[src/rtl/scan_mux.sv]
// scan_mux: N-channel, W-bit selector with a registered output, manual select and dwell-based auto scan.
// Optional channel mask: define MUX_CH_MASK_EN to add the ch_mask input and skip masked channels.
module scan_mux #(
   parameter int N_CH  = 8,
   parameter int W     = 1,
   parameter int DWELL = 4,
   localparam int SEL_W = $clog2(N_CH)
) (
   input  logic              clk,
   input  logic              rst_n,
   input  logic [N_CH*W-1:0] in_bus,
   input  logic              mode,
   input  logic [SEL_W-1:0]  sel,
   input  logic              cont,
   input  logic              start,
   input  logic              stop,
`ifdef MUX_CH_MASK_EN
   input  logic [N_CH-1:0]   ch_mask,
`endif
   output logic [W-1:0]      out,
   output logic [SEL_W-1:0]  out_ch,
   output logic              out_valid,
   output logic              busy,
   output logic              scan_done
);

   localparam int DW_W = (DWELL > 1) ? $clog2(DWELL) : 1;
   localparam logic [DW_W-1:0] DWELL_LAST = DW_W'(DWELL - 1);

   typedef enum logic {IDLE = 1'b0, SCAN = 1'b1} state_t;

   state_t          state, state_nx;
   logic [DW_W-1:0] dwell, dwell_nx;
   logic            cont_q, cont_nx;
   logic [W-1:0]    out_nx;
   logic [SEL_W-1:0] ch_nx;
   logic            valid_nx, done_nx;

   logic [N_CH-1:0] en;
`ifdef MUX_CH_MASK_EN
   assign en = ch_mask;
`else
   assign en = '1;
`endif

   function automatic logic [W-1:0] pick(input logic [N_CH*W-1:0] bus, input logic [SEL_W-1:0] c);
      pick = '0;
      for (int i = 0; i < N_CH; i++)
         if (c == SEL_W'(i)) pick = bus[i*W +: W];
   endfunction

   // {found, index} of the lowest enabled channel strictly above 'after'; after = -1 gives the first one
   function automatic logic [SEL_W:0] find_en(input logic [N_CH-1:0] m, input int after);
      find_en = '0;
      for (int i = N_CH - 1; i >= 0; i--)
         if (m[i] && i > after) find_en = {1'b1, SEL_W'(i)};
   endfunction

   logic [SEL_W:0]   first_f, next_f, beyond_ld;
   logic [SEL_W-1:0] ld_ch;
   logic             dwell_end, adv_ok, ld_last, man_ok;

   always_comb begin
      first_f   = find_en(en, -1);
      next_f    = find_en(en, int'(out_ch));
      dwell_end = (dwell == DWELL_LAST);
      adv_ok    = next_f[SEL_W] | (cont_q & first_f[SEL_W]);
      if (state == IDLE || !next_f[SEL_W]) ld_ch = first_f[SEL_W-1:0];
      else                                 ld_ch = next_f[SEL_W-1:0];
      beyond_ld = find_en(en, int'(ld_ch));
      ld_last   = ~beyond_ld[SEL_W];
      man_ok    = 1'b0;
      for (int i = 0; i < N_CH; i++)
         if (sel == SEL_W'(i)) man_ok = en[i];
   end

   always_ff @(posedge clk or negedge rst_n) begin
      if (!rst_n) state <= IDLE;
      else        state <= state_nx;
   end

   always_comb begin
      state_nx = state;
      case (state)
         IDLE:    if (mode && start && !stop && first_f[SEL_W]) state_nx = SCAN;
         SCAN:    if (stop || (dwell_end && !adv_ok)) state_nx = IDLE;
         default: state_nx = IDLE;
      endcase
   end

   always_comb begin
      out_nx   = out;
      ch_nx    = out_ch;
      dwell_nx = dwell;
      cont_nx  = cont_q;
      valid_nx = 1'b0;
      done_nx  = 1'b0;
      case (state)
         IDLE: begin
            if (!mode) begin
               out_nx   = man_ok ? pick(in_bus, sel) : '0;
               ch_nx    = sel;
               valid_nx = 1'b1;
            end else if (state_nx == SCAN) begin
               out_nx   = pick(in_bus, ld_ch);
               ch_nx    = ld_ch;
               dwell_nx = '0;
               cont_nx  = cont;
               valid_nx = (DWELL_LAST == '0);
               done_nx  = valid_nx && ld_last;
            end
         end
         SCAN: begin
            // leaving SCAN (stop or end of a one-shot pass) keeps out and out_ch as they were
            if (state_nx == SCAN) begin
               if (dwell_end) begin
                  out_nx   = pick(in_bus, ld_ch);
                  ch_nx    = ld_ch;
                  dwell_nx = '0;
                  valid_nx = (DWELL_LAST == '0);
                  done_nx  = valid_nx && ld_last;
               end else begin
                  out_nx   = pick(in_bus, out_ch);
                  dwell_nx = dwell + DW_W'(1);
                  valid_nx = (dwell_nx == DWELL_LAST);
                  done_nx  = valid_nx && !next_f[SEL_W];
               end
            end
         end
         default: ;
      endcase
   end

   always_ff @(posedge clk or negedge rst_n) begin
      if (!rst_n) begin
         out       <= '0;
         out_ch    <= '0;
         out_valid <= 1'b0;
         scan_done <= 1'b0;
         dwell     <= '0;
         cont_q    <= 1'b0;
      end else begin
         out       <= out_nx;
         out_ch    <= ch_nx;
         out_valid <= valid_nx;
         scan_done <= done_nx;
         dwell     <= dwell_nx;
         cont_q    <= cont_nx;
      end
   end

   assign busy = (state == SCAN);

endmodule

[config.mk]
export PLATFORM = asap7
export DESIGN_NAME = scan_mux
export DESIGN_NICKNAME = d
export VERILOG_FILES = /design/src/rtl/scan_mux.sv
export SDC_FILE = /design/constraint.sdc
export NUM_CORES = 1
export LEC_CHECK = 0
export CELL_PAD_IN_SITES_DETAIL_PLACEMENT = 1
export CELL_PAD_IN_SITES_GLOBAL_PLACEMENT = 2
export CORE_MARGIN = 2
export CORE_UTILIZATION = 37
export CORNER = TC
export CTS_CLUSTER_DIAMETER = 25
export DETAILED_ROUTE_END_ITERATION = 8
export DONT_BUFFER_PORTS = 1
export PLACE_DENSITY_LB_ADDON = 0.08
export SLEW_MARGIN = 5
export SYNTH_ARGS = -nofsm -noshare
export SYNTH_HDL_FRONTEND = slang
export SYNTH_SLANG_ARGS = --single-unit
[constraint.sdc]
# times in ps, capacitances in fF
create_clock -name clk -period 306 [get_ports clk]
set_input_delay 0 -clock clk [delete_from_list [all_inputs] [get_ports clk]]
set_output_delay 0 -clock clk [all_outputs]
set_load 2 [all_outputs]
==> metrics.md, run 1 <==
| Metric | Value |
|---|---|
| First-pass GRT wire length | `530 um` |
| Root buffer selected by CTS | `BUFx2` |
| CTS tree | `done` |
| Max Fclk | `3.38 GHz` |
| DR WL/cell | `1.76 um` |
| Vias post-DR | `1154` |
| # resized after CTS | `0` |
| Layout area overhead | `29.3%` |
| R2R setup slack | `10 ps` |
| Pwr Density | `approximately 9400 nW/um2` |
| Hold Path Class | `in -> async` |
| Via density | `6.20` |
| ANT nets after route | `0` |
| Crit path max-delay cell type | `DFFASRHQNx1` |
| Post-route cell area | `16.2 um2` |
| Synth area leader | `DFFASRHQNx1` |
| Critical R2R Launch | `out_ch[2]` |
| Clock Sinks | `10` |
| Setup_tns | `0 ps` |
| RR Endpoint | `out_ch[1]` |
| Core ar. | `30.9 um2` |
| Worst Path Required | `331 ps` |
| Largest stage delay, worst path | `63 ps` |
| Overall routing resource usage | `4.14%` |
| Post-synthesis sequential area ratio | `30.2%` |
| Critical path type | `reg -> reg` |
| Area after DPL | `14.3 um2` |
| Drt first pass iters | `3` |
| Share of layout cells above drive strength 1 | `34.9%` |
| Number of remaining DRC errors | `0` |
| Final antenna diode count | `0` |
| Top post-synthesis cells by area | `DFFASRHQNx1 30%, OA211x2 8.4%, INVx1 8.0%` |
| Core Rows | `20` |
| Most frequent cells in the layout | `23 x INVx1, 22 x BUFx2` |
| Clock buffer count from CTS | `3` |
| Cells after Synth | `110` |
| Post-DP HPWL | `approximately 260 um` |
| Synth unique cells | `27` |
| Clock Skews | `2.40 ps` |
| Largest net degree at the start of global routing | `17` |
| Clock transition at the registers of the reported paths | `19 ps` |
| Largest delay share family, worst path | `compound AO/OA/AOI/OAI gates` |
| CP Launch Type | `flop` |
| Status | `finished clean` |
| Switching share of total power | `36.8%` |
| Reg2Reg Depth | `8` |
| Starting Density | `approximately 41%` |
| Final worst-path cycle share | `a little over nine tenths` |
| Yosys top cell area share | `30.2%` |
| RSZ-0062 raised after global routing | `false` |
| H-tree depth | `1` |
| WP buf/inv | `2` |
| CP Data Arrival Time | `321 ps` |
| Post-route minimum period | `296 ps` |
| Leak | `~11 nW` |
| Crit end category | `flop` |
| Die width | `9.82 um` |
| Switching power | `about 56 uW` |
| Clk pwr share | `22.1%` |
| Max-slew headroom | `77.5%` |
| Synth Register Bits | `10` |
| Die height | `a little under 10 um` |
| Most common cell after layout, fill and taps aside | `INVx1` |
| Logic pwr share | `47.3%` |
| 1st-iter DRT viols | `16` |
| Final Hold Viols | `0` |
| Final WL | `around 330 um` |
| P_int | `between 90 and 100 uW` |
| Clk Latency, worst-skew pair | `39 ps` |
| CTS max path bufs | `2` |
| Input/output buffers | `0` |
| Worst VDD drop | `5.22 mV` |
| Die Area | `96.5 um2` |
| Syn Area/Cell | `0.114 um2` |
| GPL Wtd Cong | `0.520` |
| Vias in the first global route | `1104` |
| Yosys warns | `1` |
| Worst-path maximum fanout | `5` |
| Sequential Power Share | `30.6%` |
| Mapped Area | `12.5 um2` |
| Max-Cap Viols | `0` |
| I/O pin count | `24` |
| Grt total ovfl | `0` |
| Worst slew pin tran | `71.9 ps` |
| Final Hold Slack | `~2.1 ps` |
| Overall power | `153 uW` |
| Nets | `164` |
| # setup viols final | `0` |
| Critical-path cell list | `OR3x1 > OR4x1 > AOI21x1 > INVx3 > AO21x2 > OAI21x1 > AO222x2 > BUFx2` |
| Max Slew Vio Count | `0` |
-- worst max-delay path by stage --
stage | to | slack (ps) | start | cells past startpoint
6_report | out_ch[1] | 10 | out_ch[2] | 8
4_1_cts | out_ch[2] | 11 | busy | 8
3_3_place_gp | out_ch[0] | 25 | out_ch[2] | 7
2_1_floorplan | out_ch[0] | 12 | out_ch[2] | 8
5_1_grt | out_ch[1] | 2 | out_ch[2] | 8
3_5_place_dp | out_ch[0] | 20 | out_ch[0] | 7
-- stage by stage --
step | worst slack [ps] | util (%) | cells
CTS | 10.9 | 51.9 | 184
floorplan | 11.7 | - | 119
global placement | 25.2 | 46.1 | 161
detailed placement | 19.8 | 46.1 | 161
finish | 10.5 | 52.5 | 186
global route | 1.81 | 52.5 | 186
-- cell type report --
type	count	area (um2)
Fill cell	248	14.7
Multi-Input combinational cell	69	7.09
Sequential cell	10	3.79
Timing Repair Buffer	29	2.26
Tap cell	40	1.17
Inverter	24	1.08
Tie cell	10	0.437
Clock buffer	4	0.394
-- worst register-to-register path, stage by stage (launching register included) --
cell and delay, ps:
DFFASRHQNx1 63, OR3x1 43, OR4x1 44, AOI21x1 27, INVx3 15, AO21x2 35
OAI21x1 11, AO222x2 27, BUFx2 18
-- metal layers --
layer	routed length [um]	up-vias	track usage, %
M4	37	19	2.43
M5	24	0	1.76
M7	0	-	0
M2	126	624	9.02
M1	-	445	-
M3	139	66	7.21
M6	0	0	0
-- synthesized netlist by cell type --
library cell  number
INVx1             23
DFFASRHQNx1       10
NAND2x1           10
OA211x2            9
OR3x1              8
OR4x1              6
NOR2x1             5
AND4x1             4
AO21x1             4
AND2x2             3
AND3x1             3
BUFx2              3
OAI21x1            3
AO21x2             2
AO221x1            2
BUFx4f             2
OA21x2             2
OR5x1              2
AND5x1             1
AO222x2            1
AO32x1             1
AOI21x1            1
BUFx3              1
INVx3              1
NAND3x1            1
NOR3x1             1
TIEHIx1            1
-- sequential cells by signal, summed over array words and instances, names as in the netlist --
name / count
busy: 1
cont_q: 1
dwell: 2
out: 1
out_ch: 3
out_valid: 1
scan_done: 1
-- power by group through the flow --
stage                     logic, mW  clock network [mW]  registers [mW]
after CTS                    0.0710              0.0341          0.0470
after floorplan              0.0561                   0          0.0463
after global placement       0.0635                   0          0.0477
after detailed placement     0.0632                   0          0.0479
final                        0.0722              0.0338          0.0468
after global routing         0.0763              0.0353          0.0476
-- what timing repair did --
item                       4_1_cts  5_1_grt
setup buffers                    0        2
hold endpoints to repair        19        0
hold buffers                    19        0
setup endpoints to repair        0        1
-- cells by family (layout without fill, tap and decap cells) --
kind of cell	Yosys count	in the layout	share of synthesized area, %
flip-flops	10	10	30.2
buffers and inverters	30	57	12.9
AO/OA/AOI/OAI	25	25	22.8
AND/OR/NAND/NOR	44	44	33.7
other	1	10	0.349
No activity file was read; power rests on OpenSTA's default activity.
==> run 2: changes to the inputs <==
Settings changed: CORE_UTILIZATION 37 to 40, GPL_TIMING_DRIVEN set to 1.
Clock period 306 ps to 350 ps, I/O delays scaled along.
==> run 2 against run 1 <==
Against the previous run:
- critical path type unchanged
- critical path depth stayed put
- largest cell class unchanged
- largest power group unchanged
- clock power is 11% lower
- sequential cell count stayed put
- count of clock-buffer cells in the layout stayed put
==> metrics.md, run 2 (synthesized netlist as in run 1, its figures left out) <==
| Metric | Value |
|---|---|
| Status | `finished clean (unchanged)` |
| Crit end category | `flop (unchanged)` |
| 1st-iter DRT viols | `7 (was 16)` |
| Input/output buffers | `0 (unchanged)` |
| Worst VDD drop | `3.28 mV (was 5.22 mV)` |
| CP Launch Type | `flop (unchanged)` |
| Post-route minimum period | `304 ps (was 296 ps)` |
| Core Rows | `20 (unchanged)` |
| Share of layout cells above drive strength 1 | `32.1% (was 34.9%)` |
| Post-DP HPWL | `277 um (was 261 um)` |
| Max Fclk | `3.29 GHz (was 3.38 GHz)` |
| Worst Path Required | `386 ps (was 331 ps)` |
| Worst-path maximum fanout | `5 (unchanged)` |
| Critical path type | `reg -> reg (unchanged)` |
| Via density | `6.09 (was 6.20)` |
| Post-Place Worst Slack | `59.9 ps (was 19.8 ps)` |
| Pwr Density | `8350 nW/um2 (was 9420 nW/um2)` |
| Clock Skews | `2.37 ps (was 2.40 ps)` |
| Worst setup margin | `45.9 ps (was 10.5 ps)` |
| Multi-input gate area | `7.09 um2 (unchanged)` |
| Clock transition at the registers of the reported paths | `20 ps (was 19 ps)` |
| Die width | `9.60 um (was 9.82 um)` |
| I/O pin count | `24 (unchanged)` |
| CTS max path bufs | `2 (unchanged)` |
| Layout area overhead | `25.1% (was 29.3%)` |
| Largest net degree at the start of global routing | `17 (unchanged)` |
| Vias post-DR | `1096 (was 1154)` |
| CTS tree | `done (unchanged)` |
| Most frequent cells in the layout | `23 x INVx1, 22 x BUFx2, 10 x NAND2x1, 10 x DFFASRHQNx1, 10 x TIEHIx1 (was 23 x INVx1, 22 x BUFx2)` |
| Post-CTS setup buffers | `0 (unchanged)` |
| Non-Filler Instances | `180 (was 186)` |
| Grt total ovfl | `0 (unchanged)` |
| Fillers | `236 (was 248)` |
| Final WL | `340 um (was 327 um)` |
| Core ar. | `29.7 um2 (was 30.9 um2)` |
| Die height | `9.60 um (was 9.82 um)` |
| Clk Latency, worst-skew pair | `40 ps (was 39 ps)` |
| Clock buffer count from CTS | `3 (unchanged)` |
| Final antenna diode count | `0 (unchanged)` |
| Root buffer selected by CTS | `BUFx2 (unchanged)` |
| Final worst-path cycle share | `86.9% (was 96.6%)` |
| GPL Wtd Cong | `0.519 (was 0.520)` |
| M2 Use GR | `8.25% (was 9.02%)` |
| Vias in the first global route | `1145 (was 1104)` |
| Most common cell after layout, fill and taps aside | `INVx1 (unchanged)` |
| Max-Cap Viols | `0 (unchanged)` |
| Max Slew Vio Count | `0 (unchanged)` |
| Drt first pass iters | `4 (was 3)` |
| Hold Path Class | `in -> async (unchanged)` |
| Final Util | `52.7% (was 52.5%)` |
| Die Area | `92.1 um2 (was 96.5 um2)` |
| Largest regs | `out_ch (3), dwell (2) (unchanged)` |
| Critical R2R Launch | `out_ch[2] (unchanged)` |
| Worst slew pin tran | `88.0 ps (was 71.9 ps)` |
| Register area | `3.79 um2 (unchanged)` |
| Setup crit start | `out_ch[2] (unchanged)` |
| Number of remaining DRC errors | `0 (unchanged)` |
| DR WL/cell | `1.89 um (was 1.76 um)` |
| Reg with most FFs | `out_ch (unchanged)` |
| Setup_tns | `0 ps (unchanged)` |
| Placed insts | `157 (was 161)` |
| Overall routing resource usage | `4.70% (was 4.14%)` |
| GR Util M4 | `1.98% (was 2.43%)` |
| H-tree depth | `1 (unchanged)` |
| Leak | `10.0 nW (was 10.8 nW)` |
| # setup viols final | `0 (unchanged)` |
| Overall power | `131 uW (was 153 uW)` |
| Max FFs per register | `3 (unchanged)` |
| ANT nets after route | `0 (unchanged)` |
| RSZ-0062 raised after global routing | `false (unchanged)` |
| CP Data Arrival Time | `341 ps (was 321 ps)` |
| Starting Density | `42.2% (was 40.6%)` |
| Max-slew headroom | `72.5% (was 77.5%)` |
| Clock Sinks | `10 (unchanged)` |
| Nets | `158 (was 164)` |
| First-pass GRT wire length | `546 um (was 530 um)` |
| GR Layer Usage M3 | `10.2% (was 7.21%)` |
| Gr busiest metal | `M3 (was M2)` |
| Final Hold Viols | `0 (unchanged)` |
[run 2: cell types whose count changed in the layout (fill, tap and decap cells not counted)]
cell | before | now
BUFx3 | 10 | 4
[run 2: power by group]
| group | switching, mW | internal, mW | leakage, nW |
|---|---|---|---|
| Sequential | 0.00565 | 0.0353 | 1.67 |
| Combinational | 0.0323 | 0.0277 | 7.92 |
| Clock | 0.0118 | 0.0182 | 0.443 |
[run 2: final timing paths]
path,cells after the start,to,slack (ps)
max,8,out_ch[0],46
min,4,out_valid,2
max reg2reg,8,out_ch[0],46
min reg2reg,2,scan_done,78
max in group asynchronous,4,out_ch[0],331
min in group clk,3,out_ch[2],5
[run 2: layout make-up]
cell class	instances	share of cell area [%]
multi-input cells	69	45.2
well taps	40	7.43
flip-flops and latches	10	24.2
repair buffers	23	11.1
clock buffers	4	2.51
inverters	24	6.88
tie cells	10	2.79
[run 2: critical path, cell delays in order, from the launching register on]
cell,delay [ps]
DFFASRHQNx1,64
OR3x1,41
OR4x1,44
AOI21x1,25
INVx3,14
AO21x2,34
AO32x1,34
BUFx2,19
AO21x2,24
[run 2: routing by layer]
metal	share of wire [%]	wire, um	vias to the layer above
M1	-	-	433
M2	33	112	595
M3	52	176	56
M4	10	35	12
M5	4.7	16	0
M6	0	0	0
M7	0	0	-
[run 2: stage by stage]
| step | instance area (um2) | hold WS [ps] |
|---|---|---|
| 3_5_place_dp | 13.9 | -20.9 |
| 5_1_grt | 15.7 | 2.51 |
| 2_1_floorplan | 12.9 | -21.2 |
| 6_report | 15.7 | 1.67 |
| 4_1_cts | 15.7 | 2.92 |
| 3_3_place_gp | 13.9 | -20.9 |
[run 2: timing repair]
item / 4_1_cts / 5_1_grt
endpoints found under the setup margin: 0 / 0
hold buffers: 19 / 0
endpoints found under the hold margin: 19 / 0
resized for setup: 0 / 0
==> run 3: changes to the inputs <==
Settings changed: CORE_UTILIZATION 40 to 37.
Clock period 350 ps to 340 ps, I/O delays scaled along.
==> run 3 against run 2 <==
Against the previous run:
- cell count down 0.56%
- cell area down 0.46%
- sequential cell count unchanged
- critical path depth unchanged
- clock skew grew 0.79 ps
- non-clock buffer count down 1
- count of clock-buffer cells in the layout did not move
- die area rose by 4.7%
- utilization shrank 2.2 points
- via count rose by 3.0%
- critical path type unchanged
- critical endpoint unchanged
- largest power group unchanged
==> metrics.md, run 3 (synthesized netlist as in run 1, its figures left out) <==
| Metric | Value |
|---|---|
| Number of remaining DRC errors | `0 (unchanged)` |
| Clk Latency, worst-skew pair | `41 ps (was 40 ps)` |
| M4 wire length | `45 um (was 35 um)` |
| Core ar. | `30.9 um2 (was 29.7 um2)` |
| Final Hold Viols | `0 (unchanged)` |
| Critical-path cell list | `OR3x1 > OR4x1 > AOI21x1 > INVx3 > AO21x2 > AO32x1 > BUFx2 > AO21x2 (unchanged)` |
| Sequential Power Share | `32.3% (was 31.2%)` |
| CP Launch Type | `flop (unchanged)` |
| Most frequent cells in the layout | `23 x INVx1, 21 x BUFx2, 10 x NAND2x1, 10 x DFFASRHQNx1, 10 x TIEHIx1 (was 23 x INVx1, 22 x BUFx2, 10 x NAND2x1, 10 x DFFASRHQNx1, 10 x TIEHIx1)` |
| Post-DP HPWL | `271 um (was 277 um)` |
| M3 wire len | `151 um (was 176 um)` |
| Input/output buffers | `0 (unchanged)` |
| P_int | `82.9 uW (was 81.2 uW)` |
| Worst Path Required | `375 ps (was 386 ps)` |
| Largest delay share family, worst path | `compound AO/OA/AOI/OAI gates (unchanged)` |
| Max-slew headroom | `72.9% (was 72.5%)` |
| Share of layout cells above drive strength 1 | `31.7% (was 32.1%)` |
| Status | `finished clean (unchanged)` |
| Critical path type | `reg -> reg (unchanged)` |
| Worst VDD drop | `3.26 mV (was 3.28 mV)` |
| Grt total ovfl | `0 (unchanged)` |
| Vias in the first global route | `1086 (was 1145)` |
| Vias post-DR | `1129 (was 1096)` |
| First-pass GRT wire length | `547 um (was 546 um)` |
| Largest regs | `out_ch (3), dwell (2) (unchanged)` |
| Clock Skews | `3.15 ps (was 2.37 ps)` |
| Largest stage delay, worst path | `81 ps (was 64 ps)` |
| Final antenna diode count | `0 (unchanged)` |
| Leak | `9.92 nW (was 10.0 nW)` |
| Die height | `9.82 um (was 9.60 um)` |
| Via density | `6.31 (was 6.09)` |
| Overall routing resource usage | `4.40% (was 4.70%)` |
| Max Slew Vio Count | `0 (unchanged)` |
| Final worst-path cycle share | `97.3% (was 86.9%)` |
| Max Fclk | `3.02 GHz (was 3.29 GHz)` |
| Clock buffer count from CTS | `3 (unchanged)` |
| Switching power | `51.5 uW (was 49.7 uW)` |
| Hold Path Class | `in -> async (unchanged)` |
| Pwr Density | `8610 nW/um2 (was 8350 nW/um2)` |
| Worst setup margin | `9.31 ps (was 45.9 ps)` |
| Clock Sinks | `10 (unchanged)` |
| CTS tree | `done (unchanged)` |
| CP Data Arrival Time | `366 ps (was 341 ps)` |
| I/O pin count | `24 (unchanged)` |
| Crit path top cell by count | `AO21x2 (unchanged)` |
| Core Rows | `20 (unchanged)` |
| Largest net degree at the start of global routing | `17 (unchanged)` |
| H-tree depth | `1 (unchanged)` |
| Crit path max-delay cell type | `DFFASRHQNx1 (unchanged)` |
| WP buf/inv | `2 (unchanged)` |
| Overall power | `134 uW (was 131 uW)` |
| Setup_tns | `0 ps (unchanged)` |
| Die width | `9.82 um (was 9.60 um)` |
| Nets | `157 (was 158)` |
| GPL Wtd Cong | `0.508 (was 0.519)` |
| Worst-path maximum fanout | `7 (was 5)` |
| Clock transition at the registers of the reported paths | `22 ps (was 20 ps)` |
| Final WL | `344 um (was 340 um)` |
| Post-CTS setup buffers | `0 (unchanged)` |
| # setup viols final | `0 (unchanged)` |
| Drt first pass iters | `3 (was 4)` |
| Die Area | `96.5 um2 (was 92.1 um2)` |
| Root buffer selected by CTS | `BUFx2 (unchanged)` |
| Worst slew pin tran | `86.8 ps (was 88.0 ps)` |
| Starting Density | `40.6% (was 42.2%)` |
| Max-Cap Viols | `0 (unchanged)` |
| 1st-iter DRT viols | `18 (was 7)` |
| Max FFs per register | `3 (unchanged)` |
| DR WL/cell | `1.92 um (was 1.89 um)` |
| Clk pwr share | `23.7% (was 23.0%)` |
| Crit end category | `flop (unchanged)` |
| Post-Place Worst Slack | `33.5 ps (was 59.9 ps)` |
| ANT nets after route | `0 (unchanged)` |
| RSZ-0062 raised after global routing | `false (unchanged)` |
| Layout area overhead | `24.5% (was 25.1%)` |
| Post-route minimum period | `331 ps (was 304 ps)` |
| Most common cell after layout, fill and taps aside | `INVx1 (unchanged)` |
| Reg with most FFs | `out_ch (unchanged)` |
| Logic pwr share | `44.0% (was 45.8%)` |
| Switching share of total power | `38.3% (was 38.0%)` |
| CTS max path bufs | `2 (unchanged)` |
| DRT M2 WL | `118 um (was 112 um)` |
==> run 3: changes by cell type in the layout (fill, tap and decap cells not counted) <==
cell and delta:
BUFx2 -1
==> run 3: power groups by stage <==
| stage | Combinational, mW | Clock (mW) | Sequential, mW |
|---|---|---|---|
| finish | 0.0591 | 0.0319 | 0.0434 |
| global route | 0.0622 | 0.0335 | 0.0440 |
| CTS | 0.0592 | 0.0324 | 0.0435 |
| floorplan | 0.0505 | 0 | 0.0417 |
| detailed placement | 0.0531 | 0 | 0.0441 |
| global placement | 0.0529 | 0 | 0.0441 |
==> run 3: layout make-up <==
type / count / area, um2
clock buffer: 4 / 0.394
fill: 243 / 15.3
inverter: 24 / 1.08
multi-input combinational: 69 / 7.09
sequential: 10 / 3.79
tap: 40 / 1.17
tie: 10 / 0.437
timing repair buffer: 22 / 1.66
==> run 3: what timing repair did <==
item / CTS / global route
gates resized for setup: 0 / 0
hold buffers: 18 / 0
endpoints found under the hold margin: 19 / 0
==> run 3: tightest hold or removal path: cells and delay by family <==
kind / cells / cell delay [ps]
buffers and inverters: 4 / 77
==> run 3: through the flow <==
stage	util, %	cell area [um2]	cells	hold WS [ps]
after floorplan	-	12.9	119	-21.2
after global placement	45.0	13.9	157	-20.9
after detailed placement	45.0	13.9	157	-20.9
after CTS	50.5	15.6	179	1.11
after global routing	50.5	15.6	179	0.998
final	50.5	15.6	179	2.02
==> run 3: per-layer routing <==
layer	vias up	track usage (%)	part of all wire (%)
M4	17	2.93	13
M5	0	2.35	8.1
M6	0	0	0
M2	610	8.68	34
M7	-	0	0
M1	431	-	-
M3	71	7.80	44
==> run 3: final timing paths <==
check / cells past startpoint / slack (ps) / endpoint / from
min reg2reg: 2 / 80 / scan_done / out_ch[2]
min: 4 / 2 / out_ch[1] / rst_n
max in group asynchronous: 4 / 317 / out_ch[2] / rst_n
max: 8 / 9 / out_ch[0] / out_ch[1]
min in group clk: 4 / 3 / scan_done / stop
max reg2reg: 8 / 9 / out_ch[0] / out_ch[1]
